==> config.mk <==
export PLATFORM = ihp-sg13g2
export DESIGN_NAME = control_unit
export DESIGN_NICKNAME = d
export VERILOG_FILES = /design/src/rtl/control_unit.sv
export SDC_FILE = /design/constraint.sdc
export NUM_CORES = 1
export LEC_CHECK = 0
export BUFFER_PORTS_ARGS = -buffer_cell sg13g2_buf_2
export CAP_MARGIN = 5
export CORE_AREA = 20 20 83 86
export DETAILED_ROUTE_END_ITERATION = 8
export DIE_AREA = 0 0 103 106
export GPL_ROUTABILITY_DRIVEN = 1
export GPL_TIMING_DRIVEN = 0
export SKIP_LAST_GASP = 1
export SYNTH_ARGS = -nofsm -noshare
export SYNTH_HDL_FRONTEND = slang
export SYNTH_SLANG_ARGS = --single-unit
==> constraint.sdc <==
create_clock -name clk -period 0.8 [get_ports clk]
set_input_delay 0.08 -clock clk [delete_from_list [all_inputs] [get_ports clk]]
set_output_delay 0.08 -clock clk [all_outputs]
set_load 0.02 [all_outputs]
==> src/rtl/control_unit.sv <==
// Main decoder for the single-cycle MIPS-style datapath.
// Maps the instruction opcode to a control word and registers it once per
// clock, so the datapath sees a glitch-free control word.
module control_unit (
    input  logic       clk,
    input  logic       rst_n,
    input  logic [5:0] opcode,
    output logic       memToReg,
    output logic       memWrite,
    output logic       memRead,
    output logic       branch,
    output logic [3:0] ALUOp,
    output logic       ALUSrcBControl,
    output logic       regDst,
    output logic       regWrite,
    output logic       jmp,
    output logic       illegal
);

    localparam logic [5:0] OP_RTYPE = 6'b000000;
    localparam logic [5:0] OP_J     = 6'b000010;
    localparam logic [5:0] OP_JAL   = 6'b000011;
    localparam logic [5:0] OP_BEQ   = 6'b000100;
    localparam logic [5:0] OP_BNE   = 6'b000101;
    localparam logic [5:0] OP_ADDI  = 6'b001000;
    localparam logic [5:0] OP_ANDI  = 6'b001100;
    localparam logic [5:0] OP_ORI   = 6'b001101;
    localparam logic [5:0] OP_BGT   = 6'b001110;
    localparam logic [5:0] OP_BGE   = 6'b010001;
    localparam logic [5:0] OP_BLT   = 6'b010010;
    localparam logic [5:0] OP_BLE   = 6'b010011;
    localparam logic [5:0] OP_LW    = 6'b100011;
    localparam logic [5:0] OP_SW    = 6'b101011;

    localparam logic [3:0] ALU_ADD   = 4'b0000;
    localparam logic [3:0] ALU_RTYPE = 4'b0001;
    localparam logic [3:0] ALU_AND   = 4'b0010;
    localparam logic [3:0] ALU_OR    = 4'b0011;
    localparam logic [3:0] ALU_EQ    = 4'b0100;
    localparam logic [3:0] ALU_NE    = 4'b0101;
    localparam logic [3:0] ALU_GT    = 4'b0110;
    localparam logic [3:0] ALU_GE    = 4'b0111;
    localparam logic [3:0] ALU_LT    = 4'b1000;
    localparam logic [3:0] ALU_LE    = 4'b1001;
    localparam logic [3:0] ALU_ILL   = 4'b1111;

    logic       mem_to_reg_d, mem_to_reg_q;
    logic       mem_write_d,  mem_write_q;
    logic       mem_read_d,   mem_read_q;
    logic       branch_d,     branch_q;
    logic [3:0] alu_op_d,     alu_op_q;
    logic       alu_src_b_d,  alu_src_b_q;
    logic       reg_dst_d,    reg_dst_q;
    logic       reg_write_d,  reg_write_q;
    logic       jmp_d,        jmp_q;
    logic       illegal_d,    illegal_q;

    // Combinational opcode decode; everything defaults to a NOP word.
    always_comb begin
        mem_to_reg_d = 1'b0;
        mem_write_d  = 1'b0;
        mem_read_d   = 1'b0;
        branch_d     = 1'b0;
        alu_op_d     = ALU_ADD;
        alu_src_b_d  = 1'b0;
        reg_dst_d    = 1'b0;
        reg_write_d  = 1'b0;
        jmp_d        = 1'b0;
        illegal_d    = 1'b0;
        case (opcode)
            OP_RTYPE: begin
                reg_dst_d   = 1'b1;
                reg_write_d = 1'b1;
                alu_op_d    = ALU_RTYPE;
            end
            OP_ADDI: begin
                reg_write_d = 1'b1;
                alu_src_b_d = 1'b1;
            end
            OP_ANDI: begin
                reg_write_d = 1'b1;
                alu_src_b_d = 1'b1;
                alu_op_d    = ALU_AND;
            end
            OP_ORI: begin
                reg_write_d = 1'b1;
                alu_src_b_d = 1'b1;
                alu_op_d    = ALU_OR;
            end
            OP_LW: begin
                mem_read_d   = 1'b1;
                mem_to_reg_d = 1'b1;
                reg_write_d  = 1'b1;
                alu_src_b_d  = 1'b1;
            end
            OP_SW: begin
                mem_write_d = 1'b1;
                alu_src_b_d = 1'b1;
            end
            OP_BEQ: begin branch_d = 1'b1; alu_op_d = ALU_EQ; end
            OP_BNE: begin branch_d = 1'b1; alu_op_d = ALU_NE; end
            OP_BGT: begin branch_d = 1'b1; alu_op_d = ALU_GT; end
            OP_BGE: begin branch_d = 1'b1; alu_op_d = ALU_GE; end
            OP_BLT: begin branch_d = 1'b1; alu_op_d = ALU_LT; end
            OP_BLE: begin branch_d = 1'b1; alu_op_d = ALU_LE; end
            OP_J: begin
                jmp_d = 1'b1;
            end
            // Link value and $31 destination are chosen in the datapath
            // from jmp & regWrite, so regDst stays 0 here.
            OP_JAL: begin
                jmp_d       = 1'b1;
                reg_write_d = 1'b1;
            end
            default: begin
                alu_op_d  = ALU_ILL;
                illegal_d = 1'b1;
            end
        endcase
    end

    // Single output register bank; async reset yields an all-zero NOP word.
    always_ff @(posedge clk or negedge rst_n) begin
        if (!rst_n) begin
            mem_to_reg_q <= 1'b0;
            mem_write_q  <= 1'b0;
            mem_read_q   <= 1'b0;
            branch_q     <= 1'b0;
            alu_op_q     <= 4'b0000;
            alu_src_b_q  <= 1'b0;
            reg_dst_q    <= 1'b0;
            reg_write_q  <= 1'b0;
            jmp_q        <= 1'b0;
            illegal_q    <= 1'b0;
        end else begin
            mem_to_reg_q <= mem_to_reg_d;
            mem_write_q  <= mem_write_d;
            mem_read_q   <= mem_read_d;
            branch_q     <= branch_d;
            alu_op_q     <= alu_op_d;
            alu_src_b_q  <= alu_src_b_d;
            reg_dst_q    <= reg_dst_d;
            reg_write_q  <= reg_write_d;
            jmp_q        <= jmp_d;
            illegal_q    <= illegal_d;
        end
    end

    assign memToReg       = mem_to_reg_q;
    assign memWrite       = mem_write_q;
    assign memRead        = mem_read_q;
    assign branch         = branch_q;
    assign ALUOp          = alu_op_q;
    assign ALUSrcBControl = alu_src_b_q;
    assign regDst         = reg_dst_q;
    assign regWrite       = reg_write_q;
    assign jmp            = jmp_q;
    assign illegal        = illegal_q;

    // Control-word invariants on the registered outputs.
    a_no_rd_wr: assert property (@(posedge clk) disable iff (!rst_n)
        !(mem_read_q && mem_write_q));
    a_no_br_jmp: assert property (@(posedge clk) disable iff (!rst_n)
        !(branch_q && jmp_q));
    a_no_wb_on_st_br: assert property (@(posedge clk) disable iff (!rst_n)
        (mem_write_q || branch_q) |-> !reg_write_q);

endmodule

==> ihp-sg13g2_excerpts/config.mk <==
# Some lines of ihp-sg13g2/config.mk
# The design's config.mk overrides what is set with ?=.
export DONT_USE_CELLS += \
sg13g2_lgcp_1 \
sg13g2_sighold \
sg13g2_slgcp_1 \
sg13g2_dfrbp_2
export MIN_ROUTING_LAYER    ?= Metal2
export MAX_ROUTING_LAYER    ?= Metal5
==> ihp-sg13g2_excerpts/tech.lef <==
# Some lines of ihp-sg13g2/lef/sg13g2_tech.lef
LAYER Metal1
  TYPE ROUTING ;
  DIRECTION HORIZONTAL ;
  PITCH 0.42 ;
  WIDTH 0.16 ;
END Metal1
LAYER Metal2
  TYPE ROUTING ;
  DIRECTION VERTICAL ;
  PITCH 0.48 ;
  WIDTH 0.20 ;
END Metal2
LAYER Metal3
  TYPE ROUTING ;
  DIRECTION HORIZONTAL ;
  PITCH 0.42 ;
  WIDTH 0.20 ;
END Metal3
LAYER Metal4
  TYPE ROUTING ;
  DIRECTION VERTICAL ;
  PITCH 0.48 ;
  WIDTH 0.20 ;
END Metal4
LAYER Metal5
  TYPE ROUTING ;
  DIRECTION HORIZONTAL ;
  PITCH 0.42 ;
  WIDTH 0.20 ;
END Metal5
# Some lines of ihp-sg13g2/lef/sg13g2_stdcell.lef
SITE CoreSite
  CLASS CORE ;
  SIZE 0.48 BY 3.78 ;
END CoreSite
==> ihp-sg13g2_excerpts/setRC.tcl <==
# Some lines of ihp-sg13g2/setRC.tcl
# Resistance in kohm and capacitance in pF, per um of wire. Final timing uses extracted values instead.
set_layer_rc -layer Metal2 -resistance 2.53519E-03 -capacitance 1.69121E-04
set_layer_rc -layer Metal3 -resistance 1.54329E-03 -capacitance 1.82832E-04
set_layer_rc -layer Metal4 -resistance 6.31424E-04 -capacitance 1.66454E-04
set_layer_rc -layer Metal5 -resistance 6.84051E-04 -capacitance 8.57431E-05
set_wire_rc -signal -resistance 2.07259E-03 -capacitance 1.73072E-04
set_wire_rc -clock -resistance 2.48603E-03 -capacitance 1.44812E-04
==> ihp-sg13g2_excerpts/cells.lib <==
/* An excerpt, not the whole library; the values are those that the flow read. Cells: for some kinds
   of gate, the type with the most instances after synthesis of the first run. Some cells of the
   worst setup path after layout of the first run are included. Delay tables are given for some arcs
   of that path. Other cells, attributes and tables are omitted. */
/* ihp-sg13g2/lib/sg13g2_stdcell_typ_1p20V_25C.lib */
library (sg13g2_stdcell_typ_1p20V_25C) {
  delay_model : table_lookup;
  capacitive_load_unit (1,pf);
  leakage_power_unit : "1pW";
  time_unit : "1ns";
  voltage_unit : "1V";
  nom_temperature : 25;
  nom_voltage : 1.2;
  operating_conditions (sg13g2_stdcell_typ_1p20V_25C) {
    process : 1;
    temperature : 25;
    voltage : 1.2;
  }
  lu_table_template (TIMING_DELAY_7x7ds1) {
    variable_1 : input_net_transition;
    variable_2 : total_output_net_capacitance;
  }
  cell (sg13g2_a21oi_1) {
    area : 9.072;
    cell_leakage_power : 114.477;
    pin (Y) {
      direction : "output";
      function : "!((A1*A2)+B1)";
      max_capacitance : 0.3;
    }
    pin (A1) {
      direction : "input";
      capacitance : 0.00301392;
    }
    pin (A2) {
      direction : "input";
      capacitance : 0.00304949;
    }
    pin (B1) {
      direction : "input";
      capacitance : 0.00287829;
    }
  }
  cell (sg13g2_buf_1) {
    area : 7.2576;
    pin (X) {
      direction : "output";
      function : "A";
      max_capacitance : 0.3;
      timing () {
        related_pin : "A";
        timing_sense : positive_unate;
        timing_type : combinational;
        cell_rise (TIMING_DELAY_7x7ds1) {
          index_1 ("0.0186, 0.0966, 0.174, 0.3294, 0.6408, 1.263, 2.5074");
          index_2 ("0.001, 0.0234, 0.039, 0.0648, 0.108, 0.18, 0.3");
          values ( \
            "0.0497009, 0.115315, 0.158891, 0.230819, 0.350969, 0.551218, 0.884669", \
            "0.0829743, 0.149228, 0.192875, 0.26469, 0.385024, 0.585176, 0.91895", \
            "0.103788, 0.170779, 0.214343, 0.286279, 0.406452, 0.606907, 0.940268", \
            "0.132908, 0.202704, 0.246186, 0.317797, 0.437829, 0.63809, 0.971759", \
            "0.172056, 0.249008, 0.292117, 0.363637, 0.483223, 0.683356, 1.01661", \
            "0.224761, 0.315172, 0.358203, 0.429152, 0.5489, 0.747993, 1.08054", \
            "0.295565, 0.406667, 0.45348, 0.525325, 0.64542, 0.845755, 1.1786" \
          );
        }
      }
    }
    pin (A) {
      direction : "input";
      capacitance : 0.00226339;
    }
  }
  cell (sg13g2_buf_8) {
    area : 23.5872;
    cell_leakage_power : 692.69;
    pin (X) {
      direction : "output";
      function : "A";
      max_capacitance : 2.4;
    }
    pin (A) {
      direction : "input";
      capacitance : 0.00856578;
    }
  }
  cell (sg13g2_dfrbpq_1) {
    area : 48.9888;
    cell_leakage_power : 510.516;
    pin (Q) {
      direction : "output";
      function : "IQ";
      max_capacitance : 0.3;
    }
    pin (CLK) {
      direction : "input";
      capacitance : 0.00276968;
    }
    pin (D) {
      direction : "input";
      capacitance : 0.00141962;
    }
    pin (RESET_B) {
      direction : "input";
      capacitance : 0.00508666;
    }
    ff (IQ,IQN) {
      clear : "RESET_B'";
      clocked_on : "CLK";
      next_state : "D";
    }
  }
  cell (sg13g2_nor2_2) {
    area : 10.8864;
    pin (Y) {
      direction : "output";
      function : "!(A+B)";
      max_capacitance : 0.3;
      timing () {
        related_pin : "B";
        timing_sense : negative_unate;
        timing_type : combinational;
        cell_rise (TIMING_DELAY_7x7ds1) {
          index_1 ("0.0186, 0.0966, 0.174, 0.3294, 0.6408, 1.263, 2.5074");
          index_2 ("0.001, 0.0234, 0.039, 0.0648, 0.108, 0.18, 0.3");
          values ( \
            "0.0310609, 0.0993172, 0.144975, 0.219761, 0.344584, 0.552478, 0.899323", \
            "0.0515849, 0.133242, 0.179925, 0.255235, 0.380412, 0.588677, 0.935714", \
            "0.062146, 0.161613, 0.212425, 0.289809, 0.415365, 0.623506, 0.970105", \
            "0.0767924, 0.204997, 0.266687, 0.354271, 0.486423, 0.696637, 1.04305", \
            "0.0960221, 0.26652, 0.346924, 0.456857, 0.612191, 0.839146, 1.19266", \
            "0.121341, 0.34647, 0.454533, 0.599503, 0.797765, 1.07213, 1.46405", \
            "0.153764, 0.45101, 0.594452, 0.790402, 1.05603, 1.41106, 1.90204" \
          );
        }
      }
    }
    pin (A) {
      direction : "input";
      capacitance : 0.00580332;
    }
    pin (B) {
      direction : "input";
      capacitance : 0.00560432;
    }
  }
  cell (sg13g2_nor3_1) {
    area : 9.072;
    cell_leakage_power : 95.0841;
    pin (Y) {
      direction : "output";
      function : "!(A+B+C)";
      max_capacitance : 0.3;
    }
    pin (A) {
      direction : "input";
      capacitance : 0.00301098;
    }
    pin (B) {
      direction : "input";
      capacitance : 0.00302226;
    }
    pin (C) {
      direction : "input";
      capacitance : 0.00289876;
    }
  }
}
# == The excerpt's cells in the synthesized netlist of the first run ==
# synth_cells_by_type
cell_type,n,area_um2
dfrbpq_1,12,587.9
nor3_1,9,81.6
a21oi_1,5,45.4
buf_8,3,70.8
nor2_2,1,10.9
buf_1,1,7.3
types not in the excerpt (15),37,355.6
total,68,1159.4

# == Slew, load and delay along the final worst setup path of the first run ==
# Loads are pin plus wire capacitance. Wire resistance can move a delay away from a plain table lookup.
# layout_launch
path_type,input to register
input_arrival_ns,0.0800
# layout_arcs
cell_type,arc,edge_in_out,input_wire_delay_ns,in_slew_ns,fanout,load_cap_pF,cell_delay_ns,out_arrival_ns
buf_8,A->X,rise->rise,0.0001,0.0002,3,0.0137,0.0519,0.1320
buf_1,A->X,rise->rise,0.0002,0.0194,8,0.0329,0.1420,0.2742
nor2b_2,B_N->Y,rise->rise,0.0003,0.1396,4,0.0190,0.1839,0.4584
nand3_1,C->Y,rise->fall,0.0003,0.0989,2,0.0096,0.1377,0.5964
nor2_2,B->Y,fall->rise,0.0001,0.1181,5,0.0214,0.1332,0.7298
nor4_1,B->Y,rise->fall,0.0003,0.1173,1,0.0018,0.0706,0.8006
# layout_path_end
arrival_time_ns,0.8006
t_required_ns,0.8492
setup_slack_ns,0.0486

==> metrics.cfg, run 1 <==
[run_status]
status = finished clean

[timing]
relSlewSlack_pct = 92.1
drv_slew = 0
fmax_mhz = 1330
setup_viol = 0
drv_fanout = 0
hold_viol_final = 0
period_minus_slack_ns = 0.751
fin_hold_ws_ns = 0.0147
tightest_slew_ns = 0.198
rsz0062_at_grt = no
tns_ns = 0
fin_crit_sh_pct = 93.9

[detailed_routing]
dr.pass1.iters = 4
vias = 587
highest_layer = Metal4
avgRoutedWirePerCell_um = 23.4
wl_metal4_um = 27
ant_nets = 0
drc = 0
wl_metal3_mm = 1.03
drt-total-wl_mm = 2.34
viasPerCell = 5.87
wl_metal2_mm = 1.27
drt_iter0_drc = 42

[floorplan]
start_util_pct = 30.7
fp.dieW_um = 103
die_area_um2 = 10900
placementRows = 16
core_region_area_um2 = 3770
fp.dieH_um = 106
ios = 21
tap_cells = 0

[synthesis]
synth-seq-cells = 12
syn_area_um2 = 1160
syn_inst = 68
synth_ff_type = dfrbpq_1
avgSynthCellArea_um2 = 17.1
seq_area_frac_synth_pct = 50.7
yosysWarnings = 1
ys_types = 21
syn-num-nets = 76

[clocking]
cts_tree = done
clockBufferDepth = 2
h-tree-depth = 1
cts_made_buffers = 3
clock-root-buffer = buf_2
clk_pin_slew_ns = 0.06
clock_sinks = 12
hold_buffers = 0

[worst_setup_path]
critPathMaxFanout = 8
crit_type = in -> reg
end_kind = flip-flop
cp-start-kind = input port
arrival_ns = 0.80
crit_required_ns = 0.85

[pwr]
p_leak_nw = 152
pwr-share-seq_pct = 70.5
ir_drop_v = 0.00136
p_int_mw = 0.955
clkPwrFrac_pct = 16.1
fin_total_pwr_mw = 1.16
comb_power_share_pct = 13.5
powerDensity_nw_per_um2 = 803
p_switching_mw = 0.200
swShare_pct = 17.3

[cells_and_area]
diodes = 0
finalNonFillerCells = 100
fin_area_um2 = 1440
nets = 110
drive_gt1_share_pct = 29.0
area_growth_pct = 24.1

[global_routing]
grt_pass1_wl_mm = 3.51
grt_overflow = 0
first_global_vias = 565
grt_use_total_pct = 3.02
antenna_found_initial = 0
grt_max_degree = 9

[place]
place_area_um2 = 1360
port_buffers = 17
place_congestion = 0.473
dpl.cell_count = 92
hpwl_mm = 1.85

[hold_path]
hold_depth = 2
holdPathEnd = ALUSrcBControl
min-delay-start = opcode[4]
hp-class = in -> reg

[flow_run]
cap_violations = 0

-- metrics by stage --
step	util [%]	setup slack, ns
finish	38.1	0.0486
global route	38.1	0.00716
CTS	36.9	0.0401
detailed placement	36.2	-0.141
global placement	34.8	0.0548
floorplan	-	0.111
-- worst max-delay path by stage --
stage | from | endpoint
2_1_floorplan | opcode[5] | ALUOp[3]
3_3_place_gp | opcode[0] | ALUOp[3]
3_5_place_dp | opcode[0] | illegal
4_1_cts | opcode[0] | illegal
5_1_grt | opcode[0] | illegal
6_report | opcode[0] | ALUOp[3]
-- registers in the layout, indices dropped and copies added, names as in the netlist --
register	flops
branch	1
illegal	1
jmp	1
regDst	1
memWrite	1
memRead	1
ALUOp	4
regWrite	1
ALUSrcBControl	1
-- cells in the mapped netlist, types with 2 or more instances --
| cell | count | area [um2] |
|---|---|---|
| dfrbpq_1 | 12 | 588 |
| and2_1 | 2 | 18.1 |
| o21ai_1 | 2 | 18.1 |
| inv_1 | 3 | 16.3 |
| nor2_1 | 5 | 36.3 |
| buf_8 | 3 | 70.8 |
| a21oi_1 | 5 | 45.4 |
| and4_1 | 2 | 29.0 |
| nor4_1 | 7 | 76.2 |
| nand2_1 | 3 | 21.8 |
| nor3_1 | 9 | 81.6 |
| nand2b_1 | 2 | 18.1 |
| or2_1 | 2 | 18.1 |
| buf_4 | 2 | 29.0 |
| nor2b_1 | 3 | 27.2 |
-- power groups by stage --
stage	registers (mW)	clock network [mW]	logic, mW
after floorplan	0.843	0	0.0730
after global routing	0.813	0.211	0.170
after CTS	0.814	0.189	0.149
after detailed placement	0.827	0	0.149
final	0.814	0.186	0.156
after global placement	0.827	0	0.137
-- cells in the final DEF, fill, tap and decap left out --
cell	netlist	final
o21ai_1	2	2
nand2b_1	2	2
nor3_1	9	9
nand3_1	1	1
and4_1	2	2
or2_1	2	2
nor2b_1	3	3
nor2b_2	1	1
inv_1	3	3
a22oi_1	1	1
buf_4	2	2
nand2_1	3	3
buf_2	0	20
buf_8	3	3
nor4_1	7	6
and2_1	2	2
dfrbpq_1	12	12
nor4_2	0	1
buf_1	1	13
nor2_1	5	5
a21oi_1	5	5
or3_2	1	1
nor2_2	1	1
-- layout make-up --
type | instances | area [um2]
plain buffers | 6 | 107
clock buffers | 3 | 27.2
fillers | 249 | 2340
inverters | 3 | 16.3
multi-input cells | 47 | 459
flip-flops and latches | 12 | 588
repair buffers | 29 | 241
-- per-layer routing --
metal / vias up / track usage (%)
Metal2: 265 / 8.37
Metal1: 312 / -
Metal5: - / 0
Metal4: 0 / 0
Metal3: 10 / 4.34
-- worst max-delay path, stage by stage --
cell and delay, ns:
buf_8 0.05, buf_1 0.14, nor2b_2 0.18, nand3_1 0.14, nor2_2 0.13, nor4_1 0.07
-- logic make-up (layout without fill, tap and decap cells) --
group / count (synthesis) / after routing / share of synthesized area [%]
and+or+nand+nor: 39 / 39 / 32.2
buffers and inverters: 9 / 41 / 10.6
AOI/OAI and AO/OA: 8 / 8 / 6.41
DFF: 12 / 12 / 50.7
-- what timing repair did --
item	in CTS	in global routing
gates resized for setup	0	1
endpoints found under the setup margin	0	5
setup buffers	0	5
Note: power is estimated with default switching activity, not from simulation.
==> inputs of run 2 (changes only) <==
--- a/config.mk
+++ b/config.mk
@@ -8,6 +8,7 @@
 export BUFFER_PORTS_ARGS = -buffer_cell sg13g2_buf_2
 export CAP_MARGIN = 5
 export CORE_AREA = 20 20 83 86
+export CTS_CLUSTER_SIZE = 7
 export DETAILED_ROUTE_END_ITERATION = 8
 export DIE_AREA = 0 0 103 106
 export GPL_ROUTABILITY_DRIVEN = 1
==> constraint.sdc (replaced) <==
create_clock -name clk -period 0.8 [get_ports clk]
set_input_delay 0.16 -clock clk [delete_from_list [all_inputs] [get_ports clk]]
set_output_delay 0.16 -clock clk [all_outputs]
set_load 0.02 [all_outputs]
==> run 2 against run 1 <==
Net effect:
- clock power barely moved
- routed wire length down 4.2%
- critical path depth unchanged
- clock-buffer cell count did not move
- critical path type unchanged
- largest cell class unchanged
- highest routed layer unchanged
==> metrics.cfg, run 2 (synthesis gave the netlist of run 1 again) <==
[place]
place_congestion = 0.473
port_buffers = 17
hpwl_mm = 1.85
dpl.cell_count = 92

[cells_and_area]
nets = 107
diodes = 0
finalNonFillerCells = 97
final_cell_mix = 24 x buf_2, 12 x dfrbpq_1, 8 x nor3_1
final_common_cell = buf_2
largest_reg_flops = 4
utilization_pct = 38.0
drive_gt1_share_pct = 36.1
area_growth_pct = 23.8

[worst_setup_path]
critPathMaxFanout = 8
cp-start-kind = input port
crit_type = in -> reg
critPathLaunch = opcode[0]
crit_path_cell_trace = buf_8 > buf_2 > nor2b_2 > nand3_1 > nor2_2 > nor4_1
arrival_ns = 0.80
max_stage_delay_ns = 0.15
end_kind = flip-flop
crit_required_ns = 0.85
crit_path_top_delay_cell = nor2b_2

[flow_run]
cap_violations = 0

[pwr]
pwr-share-seq_pct = 70.6
p_leak_nw = 152
fin_total_pwr_mw = 1.15
clkPwrFrac_pct = 16.0
p_switching_mw = 0.197
ir_drop_v = 0.00136
comb_power_share_pct = 13.5
p_int_mw = 0.956
swShare_pct = 17.1
powerDensity_nw_per_um2 = 804

[timing]
fin_crit_sh_pct = 93.5
setup_viol = 0
drv_fanout = 0
drv_slew = 0
relSlewSlack_pct = 92.1
fin_hold_ws_ns = 0.0963
period_minus_slack_ns = 0.748
fmax_mhz = 1340
hold_viol_final = 0
tightest_slew_ns = 0.198

[clocking]
clock-root-buffer = buf_2
clock_sinks = 12
clk_pin_slew_ns = 0.06
hold_buffers = 0
h-tree-depth = 1
cts_made_buffers = 3
cts_tree = done
clockBufferDepth = 2

[global_routing]
antenna_found_initial = 0
grt_pass1_wl_mm = 3.54
first_global_vias = 570
grt_overflow = 0
grt_max_degree = 9
grt_use_total_pct = 3.04

[floorplan]
start_util_pct = 30.7
core_region_area_um2 = 3770
fp.dieW_um = 103
fp.dieH_um = 106
ios = 21
die_area_um2 = 10900
placementRows = 16
tap_cells = 0

[hold_path]
hp-class = in -> reg
min-delay-start = opcode[4]

[detailed_routing]
ant_nets = 0
vias = 548
drt_iter0_drc = 55
drt-total-wl_mm = 2.24
drc = 0
viasPerCell = 5.65
dr.pass1.iters = 4
avgRoutedWirePerCell_um = 23.1

[run_status]
status = finished clean

-- run 2: final timing paths --
| path | slack (ns) | to | cells past startpoint |
|---|---|---|---|
| hold / removal | 0.1 | ALUSrcBControl | 2 |
| setup / recovery | 0.05 | ALUOp[0] | 6 |
| min in group asynchronous | 0.30 | ALUOp[2] | 2 |
| max in group asynchronous | 0.38 | memWrite | 2 |
-- run 2: timing repair --
| item | 4_1_cts | 5_1_grt |
|---|---|---|
| setup buffers | 1 | 1 |
| pin swaps | 1 | 2 |
| endpoints found under the setup margin | 5 | 5 |
| gates resized for setup | 2 | 5 |
-- run 2: power groups by stage --
stage / registers [mW] / clock network, mW / logic (mW)
after CTS: 0.814 / 0.189 / 0.152
after global placement: 0.827 / 0 / 0.137
final: 0.814 / 0.184 / 0.155
after floorplan: 0.843 / 0 / 0.0730
after global routing: 0.813 / 0.212 / 0.170
after detailed placement: 0.827 / 0 / 0.149
-- run 2: final cells by class --
cell class,instances,area (um2)
fill,254,2340
sequential,12,588
multi-input combinational,47,470
timing repair buffer,26,227
buffer,6,107
clock buffer,3,27.2
inverter,3,16.3
-- run 2: through the flow --
stage	setup slack (ns)	TNS, ns	instance area, um2
2_1_floorplan	0.0315	0	1160
3_3_place_gp	-0.0252	-0.112	1310
4_1_cts	0.0186	0	1410
3_5_place_dp	-0.221	-1.62	1360
6_report	0.0517	0	1440
5_1_grt	-0.00505	-0.00612	1440
-- run 2: worst max-delay path: cells and delay by family --
kind | cells | cell delay (ns)
AND/OR/NAND/NOR | 4 | 0.48
buffers and inverters | 2 | 0.16
-- run 2: per-layer routing --
metal | wire [um] | part of all wire (%) | GRT usage (%) | up-vias
Metal1 | - | - | - | 305
Metal2 | 1240 | 55 | 8.37 | 238
Metal3 | 987 | 44 | 4.41 | 5
Metal4 | 15 | 0.67 | 0 | 0
Metal5 | 0 | 0 | 0 | -
